**config.mk**
```make
export PLATFORM = ihp-sg13g2
export DESIGN_NAME = bus_xfer
export DESIGN_NICKNAME = d
export VERILOG_FILES = /design/src/rtl/bus_xfer.sv
export SDC_FILE = /design/constraint.sdc
export NUM_CORES = 1
export LEC_CHECK = 0
export ABC_AREA = 1
export BUFFER_PORTS_ARGS = -buffer_cell sg13g2_buf_2
export CAP_MARGIN = 20
export CORE_ASPECT_RATIO = 0.7
export CORE_MARGIN = 24
export CORE_UTILIZATION = 52
export DETAILED_ROUTE_END_ITERATION = 8
export PLACE_DENSITY = 0.77
export SLEW_MARGIN = 10
export SYNTH_ARGS = -nofsm -noshare
export SYNTH_HDL_FRONTEND = slang
export SYNTH_SLANG_ARGS = --single-unit
export TNS_END_PERCENT = 100
```
**constraint.sdc**
```tcl
create_clock -name i_clk -period 1.1 [get_ports i_clk]
set_input_delay 0 -clock i_clk [delete_from_list [all_inputs] [get_ports i_clk]]
set_output_delay 0 -clock i_clk [all_outputs]
set_load 0.005 [all_outputs]
```
**src/rtl/bus_xfer.sv**
```systemverilog
// Command-driven bus transfer engine: a FIFO of {src,dst} commands feeds
// a 3-state sequencer that drives one source onto the bus, then strobes one
// destination.
//
// Ports:
//   i_clk, i_reset      clock, async active-high reset
//   i_cmdValid/o_cmdReady  command handshake; i_cmdSrc/i_cmdDst carry indices
//   i_srcData           packed source data, source k at [k*WIDTH +: WIDTH]
//   o_srcOe, o_dstWr    one-hot source enable / destination write strobe
//   o_bus               value of the enabled source (0 when idle)
//   o_busy              sequencer active or commands pending
//   o_err, i_errClr     sticky illegal-index flag and its clear
//   o_xferCount         completed-transfer counter (wraps)
module bus_xfer #(
  parameter int WIDTH = 8,
  parameter int NSRC  = 4,
  parameter int NDST  = 4,
  parameter int DEPTH = 4
) (
  input  logic                     i_clk,
  input  logic                     i_reset,
  input  logic                     i_cmdValid,
  output logic                     o_cmdReady,
  input  logic [$clog2(NSRC)-1:0]  i_cmdSrc,
  input  logic [$clog2(NDST)-1:0]  i_cmdDst,
  input  logic [NSRC*WIDTH-1:0]    i_srcData,
  output logic [NSRC-1:0]          o_srcOe,
  output logic [NDST-1:0]          o_dstWr,
  output logic [WIDTH-1:0]         o_bus,
  output logic                     o_busy,
  output logic                     o_err,
  input  logic                     i_errClr,
  output logic [15:0]              o_xferCount
);

  localparam int SW = $clog2(NSRC);
  localparam int DW = $clog2(NDST);
  localparam int AW = $clog2(DEPTH);
  localparam int CW = SW + DW;

  typedef enum logic [1:0] {
    IDLE,
    DRIVE,
    WRITE
  } state_e;

  state_e            state_q;
  logic [NSRC-1:0]   oe_q;
  logic [NDST-1:0]   wr_q;
  logic [DW-1:0]     dst_q;
  logic              err_q;
  logic [15:0]       xfer_q;

  logic [CW-1:0]     mem_q [DEPTH];
  logic [AW-1:0]     wptr_q;
  logic [AW-1:0]     rptr_q;
  logic [AW:0]       cnt_q;

  logic              full;
  logic              empty;
  logic              push;
  logic              pop;
  logic [CW-1:0]     head;
  logic [SW-1:0]     head_src;
  logic [DW-1:0]     head_dst;
  logic [NSRC-1:0]   head_src_oh;
  logic [NDST-1:0]   head_dst_oh;
  logic [NDST-1:0]   dst_q_oh;
  logic              head_bad;
  logic [WIDTH-1:0]  bus;

  assign full     = (cnt_q == (AW+1)'(DEPTH));
  assign empty    = (cnt_q == '0);
  // Ready depends only on the stored count, so a full FIFO refuses a push
  // even when a pop happens on the same edge.
  assign push     = i_cmdValid & ~full;
  assign pop      = ~empty & (state_q != DRIVE);
  assign head     = mem_q[rptr_q];
  assign head_src = head[CW-1:DW];
  assign head_dst = head[DW-1:0];

  // One-hot decode; an index beyond the populated range decodes to zero,
  // which doubles as the illegal-index detector.
  always_comb begin
    head_src_oh = '0;
    head_dst_oh = '0;
    dst_q_oh    = '0;
    for (int k = 0; k < NSRC; k++) begin
      head_src_oh[k] = (head_src == SW'(k));
    end
    for (int k = 0; k < NDST; k++) begin
      head_dst_oh[k] = (head_dst == DW'(k));
      dst_q_oh[k]    = (dst_q == DW'(k));
    end
  end

  assign head_bad = ~(|head_src_oh) | ~(|head_dst_oh);

  always_ff @(posedge i_clk) begin
    if (push) begin
      mem_q[wptr_q] <= {i_cmdSrc, i_cmdDst};
    end
  end

  always_ff @(posedge i_clk or posedge i_reset) begin
    if (i_reset) begin
      wptr_q <= '0;
      rptr_q <= '0;
      cnt_q  <= '0;
    end else begin
      if (push) begin
        wptr_q <= wptr_q + 1'b1;
      end
      if (pop) begin
        rptr_q <= rptr_q + 1'b1;
      end
      if (push && !pop) begin
        cnt_q <= cnt_q + 1'b1;
      end else if (!push && pop) begin
        cnt_q <= cnt_q - 1'b1;
      end
    end
  end

  always_ff @(posedge i_clk or posedge i_reset) begin
    if (i_reset) begin
      state_q <= IDLE;
      oe_q    <= '0;
      wr_q    <= '0;
      dst_q   <= '0;
      err_q   <= 1'b0;
      xfer_q  <= '0;
    end else begin
      wr_q <= '0;
      if (i_errClr) begin
        err_q <= 1'b0;
      end
      unique case (state_q)
        IDLE, WRITE: begin
          if (state_q == WRITE) begin
            xfer_q <= xfer_q + 16'd1;
          end
          if (pop && !head_bad) begin
            state_q <= DRIVE;
            oe_q    <= head_src_oh;
            dst_q   <= head_dst;
          end else begin
            state_q <= IDLE;
            oe_q    <= '0;
            // A set on the same edge overrides the clear above.
            if (pop) begin
              err_q <= 1'b1;
            end
          end
        end
        DRIVE: begin
          state_q <= WRITE;
          wr_q    <= dst_q_oh;
        end
        default: begin
          state_q <= IDLE;
          oe_q    <= '0;
        end
      endcase
    end
  end

  always_comb begin
    bus = '0;
    for (int k = 0; k < NSRC; k++) begin
      if (oe_q[k]) begin
        bus = bus | i_srcData[k*WIDTH +: WIDTH];
      end
    end
  end

  assign o_cmdReady  = ~full;
  assign o_srcOe     = oe_q;
  assign o_dstWr     = wr_q;
  assign o_bus       = bus;
  assign o_busy      = (state_q != IDLE) | ~empty;
  assign o_err       = err_q;
  assign o_xferCount = xfer_q;

endmodule

```
**ihp-sg13g2_excerpts/config.mk**
```make
# Excerpt of ihp-sg13g2/config.mk
# The design's config.mk overrides what is set with ?=.
export DONT_USE_CELLS += \
sg13g2_lgcp_1 \
sg13g2_sighold \
sg13g2_slgcp_1 \
sg13g2_dfrbp_2
export MIN_ROUTING_LAYER    ?= Metal2
export MAX_ROUTING_LAYER    ?= Metal5
```
**ihp-sg13g2_excerpts/tech.lef**
```lef
# Excerpt of ihp-sg13g2/lef/sg13g2_tech.lef
LAYER Metal1
  TYPE ROUTING ;
  DIRECTION HORIZONTAL ;
  PITCH 0.42 ;
  WIDTH 0.16 ;
END Metal1
LAYER Metal2
  TYPE ROUTING ;
  DIRECTION VERTICAL ;
  PITCH 0.48 ;
  WIDTH 0.20 ;
END Metal2
LAYER Metal3
  TYPE ROUTING ;
  DIRECTION HORIZONTAL ;
  PITCH 0.42 ;
  WIDTH 0.20 ;
END Metal3
LAYER Metal4
  TYPE ROUTING ;
  DIRECTION VERTICAL ;
  PITCH 0.48 ;
  WIDTH 0.20 ;
END Metal4
LAYER Metal5
  TYPE ROUTING ;
  DIRECTION HORIZONTAL ;
  PITCH 0.42 ;
  WIDTH 0.20 ;
END Metal5
# Excerpt of ihp-sg13g2/lef/sg13g2_stdcell.lef
SITE CoreSite
  CLASS CORE ;
  SIZE 0.48 BY 3.78 ;
END CoreSite
```
**ihp-sg13g2_excerpts/setRC.tcl**
```tcl
# Excerpt of ihp-sg13g2/setRC.tcl
# Resistance in kohm and capacitance in pF, per um of wire. Final timing uses extracted values instead.
set_layer_rc -layer Metal2 -resistance 2.53519E-03 -capacitance 1.69121E-04
set_layer_rc -layer Metal3 -resistance 1.54329E-03 -capacitance 1.82832E-04
set_layer_rc -layer Metal4 -resistance 6.31424E-04 -capacitance 1.66454E-04
set_layer_rc -layer Metal5 -resistance 6.84051E-04 -capacitance 8.57431E-05
set_wire_rc -signal -resistance 2.07259E-03 -capacitance 1.73072E-04
set_wire_rc -clock -resistance 2.48603E-03 -capacitance 1.44812E-04
```
**ihp-sg13g2_excerpts/cells.lib**
```liberty
/* Parts of the Liberty data used for synthesis and timing (excerpt, values as in the source). It
   holds, for a selection of cell families, the type with the most instances after synthesis. It
   also covers part of the worst setup path after layout. Delay tables are given for some arcs of
   that path, cut to the rows and columns near its slews and loads. Where several tables fit an
   arc's edges, the slowest sets its delay; tables that set no delay on this path are left out.
   Further tables are examples, with their first few index points only. Other cells, attributes and
   tables are omitted. */
/* ihp-sg13g2/lib/sg13g2_stdcell_typ_1p20V_25C.lib */
library (sg13g2_stdcell_typ_1p20V_25C) {
  delay_model : table_lookup;
  capacitive_load_unit (1,pf);
  leakage_power_unit : "1pW";
  time_unit : "1ns";
  voltage_unit : "1V";
  input_threshold_pct_fall : 50;
  input_threshold_pct_rise : 50;
  nom_temperature : 25;
  nom_voltage : 1.2;
  output_threshold_pct_fall : 50;
  output_threshold_pct_rise : 50;
  slew_lower_threshold_pct_fall : 20;
  slew_lower_threshold_pct_rise : 20;
  slew_upper_threshold_pct_fall : 80;
  slew_upper_threshold_pct_rise : 80;
  operating_conditions (sg13g2_stdcell_typ_1p20V_25C) {
    process : 1;
    temperature : 25;
    voltage : 1.2;
  }
  power_lut_template (POWER_7x7ds1) {
    variable_1 : input_transition_time;
    variable_2 : total_output_net_capacitance;
  }
  lu_table_template (TIMING_DELAY_7x7ds1) {
    variable_1 : input_net_transition;
    variable_2 : total_output_net_capacitance;
  }
  power_lut_template (passive_POWER_7x1ds1) {
    variable_1 : input_transition_time;
  }
  cell (sg13g2_a21oi_1) {
    area : 9.072;
    cell_leakage_power : 114.477;
    pin (Y) {
      direction : "output";
      function : "!((A1*A2)+B1)";
    }
    pin (A1) {
      direction : "input";
      capacitance : 0.00301392;
      rise_capacitance : 0.00298592;
      fall_capacitance : 0.00304192;
    }
    pin (A2) {
      direction : "input";
      capacitance : 0.00304949;
      rise_capacitance : 0.00309582;
      fall_capacitance : 0.00300316;
    }
    pin (B1) {
      direction : "input";
      capacitance : 0.00287829;
      rise_capacitance : 0.0029488;
      fall_capacitance : 0.00280779;
    }
  }
  cell (sg13g2_buf_4) {
    area : 14.5152;
    pin (X) {
      direction : "output";
      function : "A";
      timing () {
        related_pin : "A";
        timing_sense : positive_unate;
        timing_type : combinational;
        cell_fall (TIMING_DELAY_7x7ds1) {
          index_1 ("0.0186, 0.0966, 0.174");
          index_2 ("0.001, 0.0936");
          values ( \
            "0.0624446, 0.126646", \
            "0.0998451, 0.165055", \
            "0.124525, 0.191821" \
          );
        }
      }
    }
    pin (A) {
      direction : "input";
      capacitance : 0.00370215;
      rise_capacitance : 0.0038592;
      fall_capacitance : 0.00354511;
    }
  }
  cell (sg13g2_dfrbpq_1) {
    area : 48.9888;
    cell_leakage_power : 510.516;
    pin (Q) {
      direction : "output";
      function : "IQ";
    }
    pin (CLK) {
      direction : "input";
      capacitance : 0.00276968;
      rise_capacitance : 0.00296935;
      fall_capacitance : 0.00253673;
      internal_power () {
        rise_power (passive_POWER_7x1ds1) {
          index_1 ("0.0186, 0.0966, 0.174");
          values ( \
            "0.0110468, 0.0106605, 0.0106869" \
          );
        }
      }
    }
    pin (D) {
      direction : "input";
      capacitance : 0.00141962;
      rise_capacitance : 0.00140953;
      fall_capacitance : 0.00142972;
    }
    pin (RESET_B) {
      direction : "input";
      capacitance : 0.00508666;
      rise_capacitance : 0.00509659;
      fall_capacitance : 0.00507838;
    }
    ff (IQ,IQN) {
      clear : "RESET_B'";
      clocked_on : "CLK";
      next_state : "D";
    }
  }
  cell (sg13g2_dfrbpq_2) {
    area : 50.8032;
    pin (Q) {
      direction : "output";
      function : "IQ";
      timing () {
        related_pin : "CLK";
        timing_sense : non_unate;
        timing_type : rising_edge;
        cell_rise (TIMING_DELAY_7x7ds1) {
          index_1 ("0.0186, 0.0966, 0.174");
          index_2 ("0.001, 0.0468");
          values ( \
            "0.167479, 0.239245", \
            "0.205028, 0.276785", \
            "0.230715, 0.302456" \
          );
        }
      }
    }
    pin (CLK) {
      direction : "input";
      capacitance : 0.00277906;
      rise_capacitance : 0.00297907;
      fall_capacitance : 0.00254571;
    }
    pin (D) {
      direction : "input";
      capacitance : 0.00142328;
      rise_capacitance : 0.00141333;
      fall_capacitance : 0.00143324;
    }
    pin (RESET_B) {
      direction : "input";
      capacitance : 0.00513072;
      rise_capacitance : 0.00514108;
      fall_capacitance : 0.00512209;
    }
    ff (IQ,IQN) {
      clear : "RESET_B'";
      clocked_on : "CLK";
      next_state : "D";
    }
  }
  cell (sg13g2_inv_1) {
    area : 5.4432;
    cell_leakage_power : 63.0032;
    pin (Y) {
      direction : "output";
      function : "!(A)";
    }
    pin (A) {
      direction : "input";
      capacitance : 0.00286745;
      rise_capacitance : 0.0029192;
      fall_capacitance : 0.00281571;
    }
  }
  cell (sg13g2_nand2_1) {
    area : 7.2576;
    cell_leakage_power : 81.2456;
    pin (Y) {
      direction : "output";
      function : "!(A*B)";
      internal_power () {
        related_pin : "B";
        rise_power (POWER_7x7ds1) {
          index_1 ("0.0186, 0.0966, 0.174");
          index_2 ("0.001, 0.0234, 0.039");
          values ( \
            "0.00191815, 0.00206323, 0.00203896", \
            "0.00176814, 0.00192937, 0.00193448", \
            "0.00188254, 0.00186873, 0.00190522" \
          );
        }
      }
    }
    pin (A) {
      direction : "input";
      capacitance : 0.00288593;
      rise_capacitance : 0.00292764;
      fall_capacitance : 0.00284422;
    }
    pin (B) {
      direction : "input";
      capacitance : 0.00297812;
      rise_capacitance : 0.00309603;
      fall_capacitance : 0.0028602;
    }
  }
  cell (sg13g2_nand4_1) {
    area : 10.8864;
    pin (Y) {
      direction : "output";
      function : "!(A*B*C*D)";
      timing () {
        related_pin : "A";
        timing_sense : negative_unate;
        timing_type : combinational;
        cell_fall (TIMING_DELAY_7x7ds1) {
          index_1 ("0.0186, 0.0966, 0.174, 0.3294");
          index_2 ("0.001, 0.0234");
          values ( \
            "0.0571422, 0.23621", \
            "0.0832838, 0.269501", \
            "0.101703, 0.302745", \
            "0.128065, 0.362824" \
          );
        }
      }
    }
    pin (A) {
      direction : "input";
      capacitance : 0.00287103;
      rise_capacitance : 0.00290247;
      fall_capacitance : 0.00283958;
    }
    pin (B) {
      direction : "input";
      capacitance : 0.00301034;
      rise_capacitance : 0.00310698;
      fall_capacitance : 0.00291369;
    }
    pin (C) {
      direction : "input";
      capacitance : 0.00302907;
      rise_capacitance : 0.00313842;
      fall_capacitance : 0.00291972;
    }
    pin (D) {
      direction : "input";
      capacitance : 0.00299934;
      rise_capacitance : 0.00312127;
      fall_capacitance : 0.00287742;
    }
  }
  cell (sg13g2_nor3_2) {
    area : 16.3296;
    pin (Y) {
      direction : "output";
      function : "!(A+B+C)";
      timing () {
        related_pin : "C";
        timing_sense : negative_unate;
        timing_type : combinational;
        cell_rise (TIMING_DELAY_7x7ds1) {
          index_1 ("0.0186, 0.0966, 0.174");
          index_2 ("0.001, 0.0468, 0.078");
          values ( \
            "0.0462979, 0.253526, 0.390759", \
            "0.0695274, 0.282839, 0.420789", \
            "0.0837911, 0.313448, 0.451341" \
          );
        }
      }
    }
    pin (A) {
      direction : "input";
      capacitance : 0.00575969;
      rise_capacitance : 0.00569391;
      fall_capacitance : 0.00582547;
    }
    pin (B) {
      direction : "input";
      capacitance : 0.0057518;
      rise_capacitance : 0.00575015;
      fall_capacitance : 0.00575344;
    }
    pin (C) {
      direction : "input";
      capacitance : 0.00557185;
      rise_capacitance : 0.00574315;
      fall_capacitance : 0.00540054;
    }
  }
  cell (sg13g2_o21ai_1) {
    area : 9.072;
    cell_leakage_power : 126.64;
    pin (Y) {
      direction : "output";
      function : "!((A1+A2)*B1)";
    }
    pin (A1) {
      direction : "input";
      capacitance : 0.00337155;
      rise_capacitance : 0.00346418;
      fall_capacitance : 0.00327892;
    }
    pin (A2) {
      direction : "input";
      capacitance : 0.0033406;
      rise_capacitance : 0.00352754;
      fall_capacitance : 0.00315366;
    }
    pin (B1) {
      direction : "input";
      capacitance : 0.00320963;
      rise_capacitance : 0.00329962;
      fall_capacitance : 0.00311964;
    }
  }
  cell (sg13g2_xnor2_1) {
    area : 14.5152;
    pin (Y) {
      direction : "output";
      function : "!(A^B)";
      timing () {
        related_pin : "B";
        timing_sense : positive_unate;
        timing_type : combinational;
        when : "A";
        cell_fall (TIMING_DELAY_7x7ds1) {
          index_1 ("0.0966, 0.174");
          index_2 ("0.001, 0.0234");
          values ( \
            "0.103958, 0.197621", \
            "0.124748, 0.219568" \
          );
        }
      }
    }
    pin (A) {
      direction : "input";
      capacitance : 0.00562179;
      rise_capacitance : 0.00565498;
      fall_capacitance : 0.0055886;
    }
    pin (B) {
      direction : "input";
      capacitance : 0.00508831;
      rise_capacitance : 0.00510961;
      fall_capacitance : 0.00506701;
    }
  }
}
```
== Use of the excerpt's cells after synthesis ==
{| class="wikitable"
|+ Cells by type
! library cell !! number !! area (um^2)
|-
| nand2_1 || 72 || 522.5
|-
| dfrbpq_1 || 52 || 2547.4
|-
| o21ai_1 || 32 || 290.3
|-
| inv_1 || 24 || 130.6
|-
| a21oi_1 || 12 || 108.9
|-
| xnor2_1 || 11 || 159.7
|-
| nand4_1 || 9 || 98.0
|-
| nor3_2 || 1 || 16.3
|-
| types not in the excerpt (12) || 53 || 497.1
|-
| all cells || 266 || 4370.9
|}

== Cell delays on the worst setup path of the routed design ==
Loads are pin plus wire capacitance. Wire resistance can move a delay away from a plain table lookup.

* Path type: reg-to-reg
* Clock arrival at the launching flip-flop: 0.2214 ns

{| class="wikitable"
|+ Arc by arc
! library cell !! arc !! transitions !! wire delay to the input (ns) !! input slew (ns) !! load (pF) !! cell delay (ns)
|-
| dfrbpq_2 || CLK->Q || rise->rise || 0.0000 || 0.0442 || 0.0209 || 0.2108
|-
| nand2_1 || B->Y || rise->fall || 0.0003 || 0.0545 || 0.0037 || 0.0583
|-
| nor2b_1 || A->Y || fall->rise || 0.0000 || 0.0388 || 0.0041 || 0.0600
|-
| nand3_1 || B->Y || rise->fall || 0.0000 || 0.0545 || 0.0049 || 0.0897
|-
| buf_4 || A->X || fall->fall || 0.0000 || 0.0688 || 0.0192 || 0.0991
|-
| nor3_2 || C->Y || fall->rise || 0.0005 || 0.0302 || 0.0153 || 0.1146
|-
| nand4_1 || A->Y || rise->fall || 0.0003 || 0.1344 || 0.0090 || 0.1611
|-
| xnor2_1 || B->Y || fall->fall || 0.0001 || 0.1422 || 0.0018 || 0.1198
|}

* Arrival: 1.1362 ns
* Required time: 1.2111 ns
* Setup slack: 0.0749 ns

==> metrics.yaml <==
run_status:
  status: "completed"
route:
  dr.pass1.iters: 4
  drtIter0Drc: 83
  drc: 0
  num_vias: 2098
  wire_per_inst_um: 22.2
  viasPerCell: 5.35
  ant_nets: 0
  wl_mm: 8.70
grt:
  busiest_layer: "Metal2"
  gr-usage-metal4: 0
  grt_max_degree: 9
  grt-ovfl-total: 0
  groute.usage.overall: 0.0586
  grt_pass1_vias: 2159
  grt_antenna_before_repair: 0
  use_metal3: 0.101
  grt_pass1_wl_mm: 13.2
  use_metal2: 0.137
timing:
  finClkSkew_ns: 0.00643
  layout_worst_path_cycle_share: 0.932
  setup_tns_ns: 0
  finalHoldViolations: 0
  worstMarginPinSlew_ns: 0.213
  period_needed_ns: 1.03
  drv_slew: 0
  maxSlewHeadroom: 0.915
  drv_fanout: 0
  setup_violations: 0
  fmax_ghz: 0.976
logic_synthesis:
  yosys_warnings: 1
  synth_cells: 266
  synth_area_um2: 4370
  yosysSeqAreaShare: 0.583
  yosysUniqueCellTypes: 20
  ys_ff_latch: 52
  syn_area_per_cell_um2: 16.4
final_layout:
  drive_gt1_frac: 0.260
  syn2layout_area_growth_pct: 27.4
  fin_area_um2: 5570
  layout_common_cells: "buf_2, nand2_1, dfrbpq_1"
  mostFrequentLayoutCell: "buf_2"
  stdcell_count: 392
  antenna_cells: 0
  fill_cells: 396
  fin_nets: 430
pwr:
  p_per_area_nw_per_um2: 1120
  power.leakage_nw: 172
  ir_drop_uv: 11400
  p_total_w: 0.00621
worst_setup_path:
  rr_startpoint: "o_xferCount[5]"
  worst_ep_arrival_time_ns: 1.14
  ff2ff_setup_slack_ns: 0.07
  path_class: "reg2reg"
  end_kind: "flop"
  start_kind: "flop"
  crit_fanout: 4
  r2r_cells: 7
  rr_endpoint: "o_xferCount[15]"
  crit_path_start: "o_xferCount[5]"
  critPathRequiredTime_ns: 1.21
  crit_end: "o_xferCount[15]"
floorplanning:
  die_area_um2: 19700
  placementRows: 19
  start_util: 0.556
  die_width_um: 158
  core-area_um2: 7860
  fp.dieH_um: 125
  io_pins: 75
  taps: 0
cts:
  cts_tree: "done"
  h-tree-depth: 3
  cts_made_buffers: 9
  clk_pin_slew_ns: 0.05
  ctsLongestPathBuffers: 2
  clock_latency_ns: 0.23
  cts.sinks: 52
  cts-root-buf: "buf_4"
worst_hold_path:
  min_path_cells: 3
  hold_path_class: "in2reg"
placed_design:
  hpwl_mm: 6.99
  port_buffers: 74
  dpl_cell_area_um2: 5310
  place_inst: 374
  gp_congestion: 0.574
job:
  max_cap_violations: 0
==> cell usage after synthesis <==
cell      instances  area, um^2
xor2_1            6        87.1
nor3_2            1        16.3
nor2_2            2        21.8
buf_1             7        50.8
xnor2_1          11         160
nand2_2           2        21.8
dfrbpq_1         52        2550
inv_4             1        10.9
nor2b_1           8        72.6
nand4_1           9        98.0
nand2_1          72         523
tiehi             1        7.26
inv_1            24         131
o21ai_1          32         290
nor2_1           10        72.6
a21o_1            2        25.4
nor3_1            6        54.4
and2_1            1        9.07
a21oi_1          12         109
nand3_1           7        63.5
==> routing by layer <==
layer | share of wire | wire (um)
Metal5 | 0 | 0
Metal3 | 0.48 | 4140
Metal4 | 0.012 | 102
Metal2 | 0.51 | 4460
==> worst max-delay path, stage by stage, from the launching register on <==
cell,delay (ns)
dfrbpq_2,0.21
nand2_1,0.06
nor2b_1,0.06
nand3_1,0.09
buf_4,0.10
nor3_2,0.11
nand4_1,0.16
xnor2_1,0.12
==> report_power, final <==
group / internal [W] / switching (W)
Clock: 0.000312 / 0.000382
Combinational: 0.000771 / 0.000987
Sequential: 0.00349 / 0.000273
==> stage by stage <==
| step | utilization | hold WS (ns) | setup slack (ns) |
|---|---|---|---|
| after CTS | 0.701 | 0.00531 | 0.00454 |
| after global routing | 0.708 | 0.00409 | -0.00282 |
| after detailed placement | 0.676 | 0.113 | 0.0598 |
| after global placement | 0.676 | 0.111 | 0.109 |
| final | 0.708 | 0.0102 | 0.0749 |
| after floorplan | - | 0.0528 | 0.0788 |
==> flip-flops by register name, indices dropped and copies added, names as in the netlist <==
signal       count
mem_q           16
o_xferCount     16
o_dstWr          4
o_srcOe          4
cnt_q            3
dst_q            2
rptr_q           2
state_q          2
wptr_q           2
o_err            1
==> kinds of logic (layout without fill, tap and decap cells) <==
group | Yosys count | count (layout) | synth area share
simple gates | 118 | 118 | 0.218
flops | 52 | 52 | 0.583
compound gates | 46 | 46 | 0.0971
buf+inv | 32 | 143 | 0.0440
xor+xnor | 17 | 17 | 0.0565
other cells | 1 | 16 | 0.00166
==> worst min-delay path by stage <==
stage	startpoint	endpoint	slack, ns
floorplan	i_errClr	o_err	0.05
global placement	i_errClr	o_err	0.11
detailed placement	i_errClr	o_err	0.11
CTS	i_cmdDst[0]	mem_q[3][0]	0.005
global route	i_cmdDst[0]	mem_q[1][0]	0.004
finish	i_cmdDst[0]	mem_q[3][0]	0.01
==> cell type report <==
| class | instances | area (um^2) | area share |
|---|---|---|---|
| Tie cell | 16 | 116 | 0.0209 |
| Timing Repair Buffer | 105 | 960 | 0.172 |
| Sequential cell | 52 | 2550 | 0.459 |
| Clock buffer | 9 | 131 | 0.0235 |
| Multi-Input combinational cell | 181 | 1640 | 0.295 |
| Clock inverter | 4 | 21.8 | 0.00391 |
| Inverter | 25 | 142 | 0.0254 |
==> timing repair <==
item,4_1_cts,5_1_grt
hold buffers,3,0
endpoints found under the hold margin,3,0
resized for setup,0,8
setup endpoints to repair,0,17
setup buffers,0,2
Power figures use the tool's default switching activity.
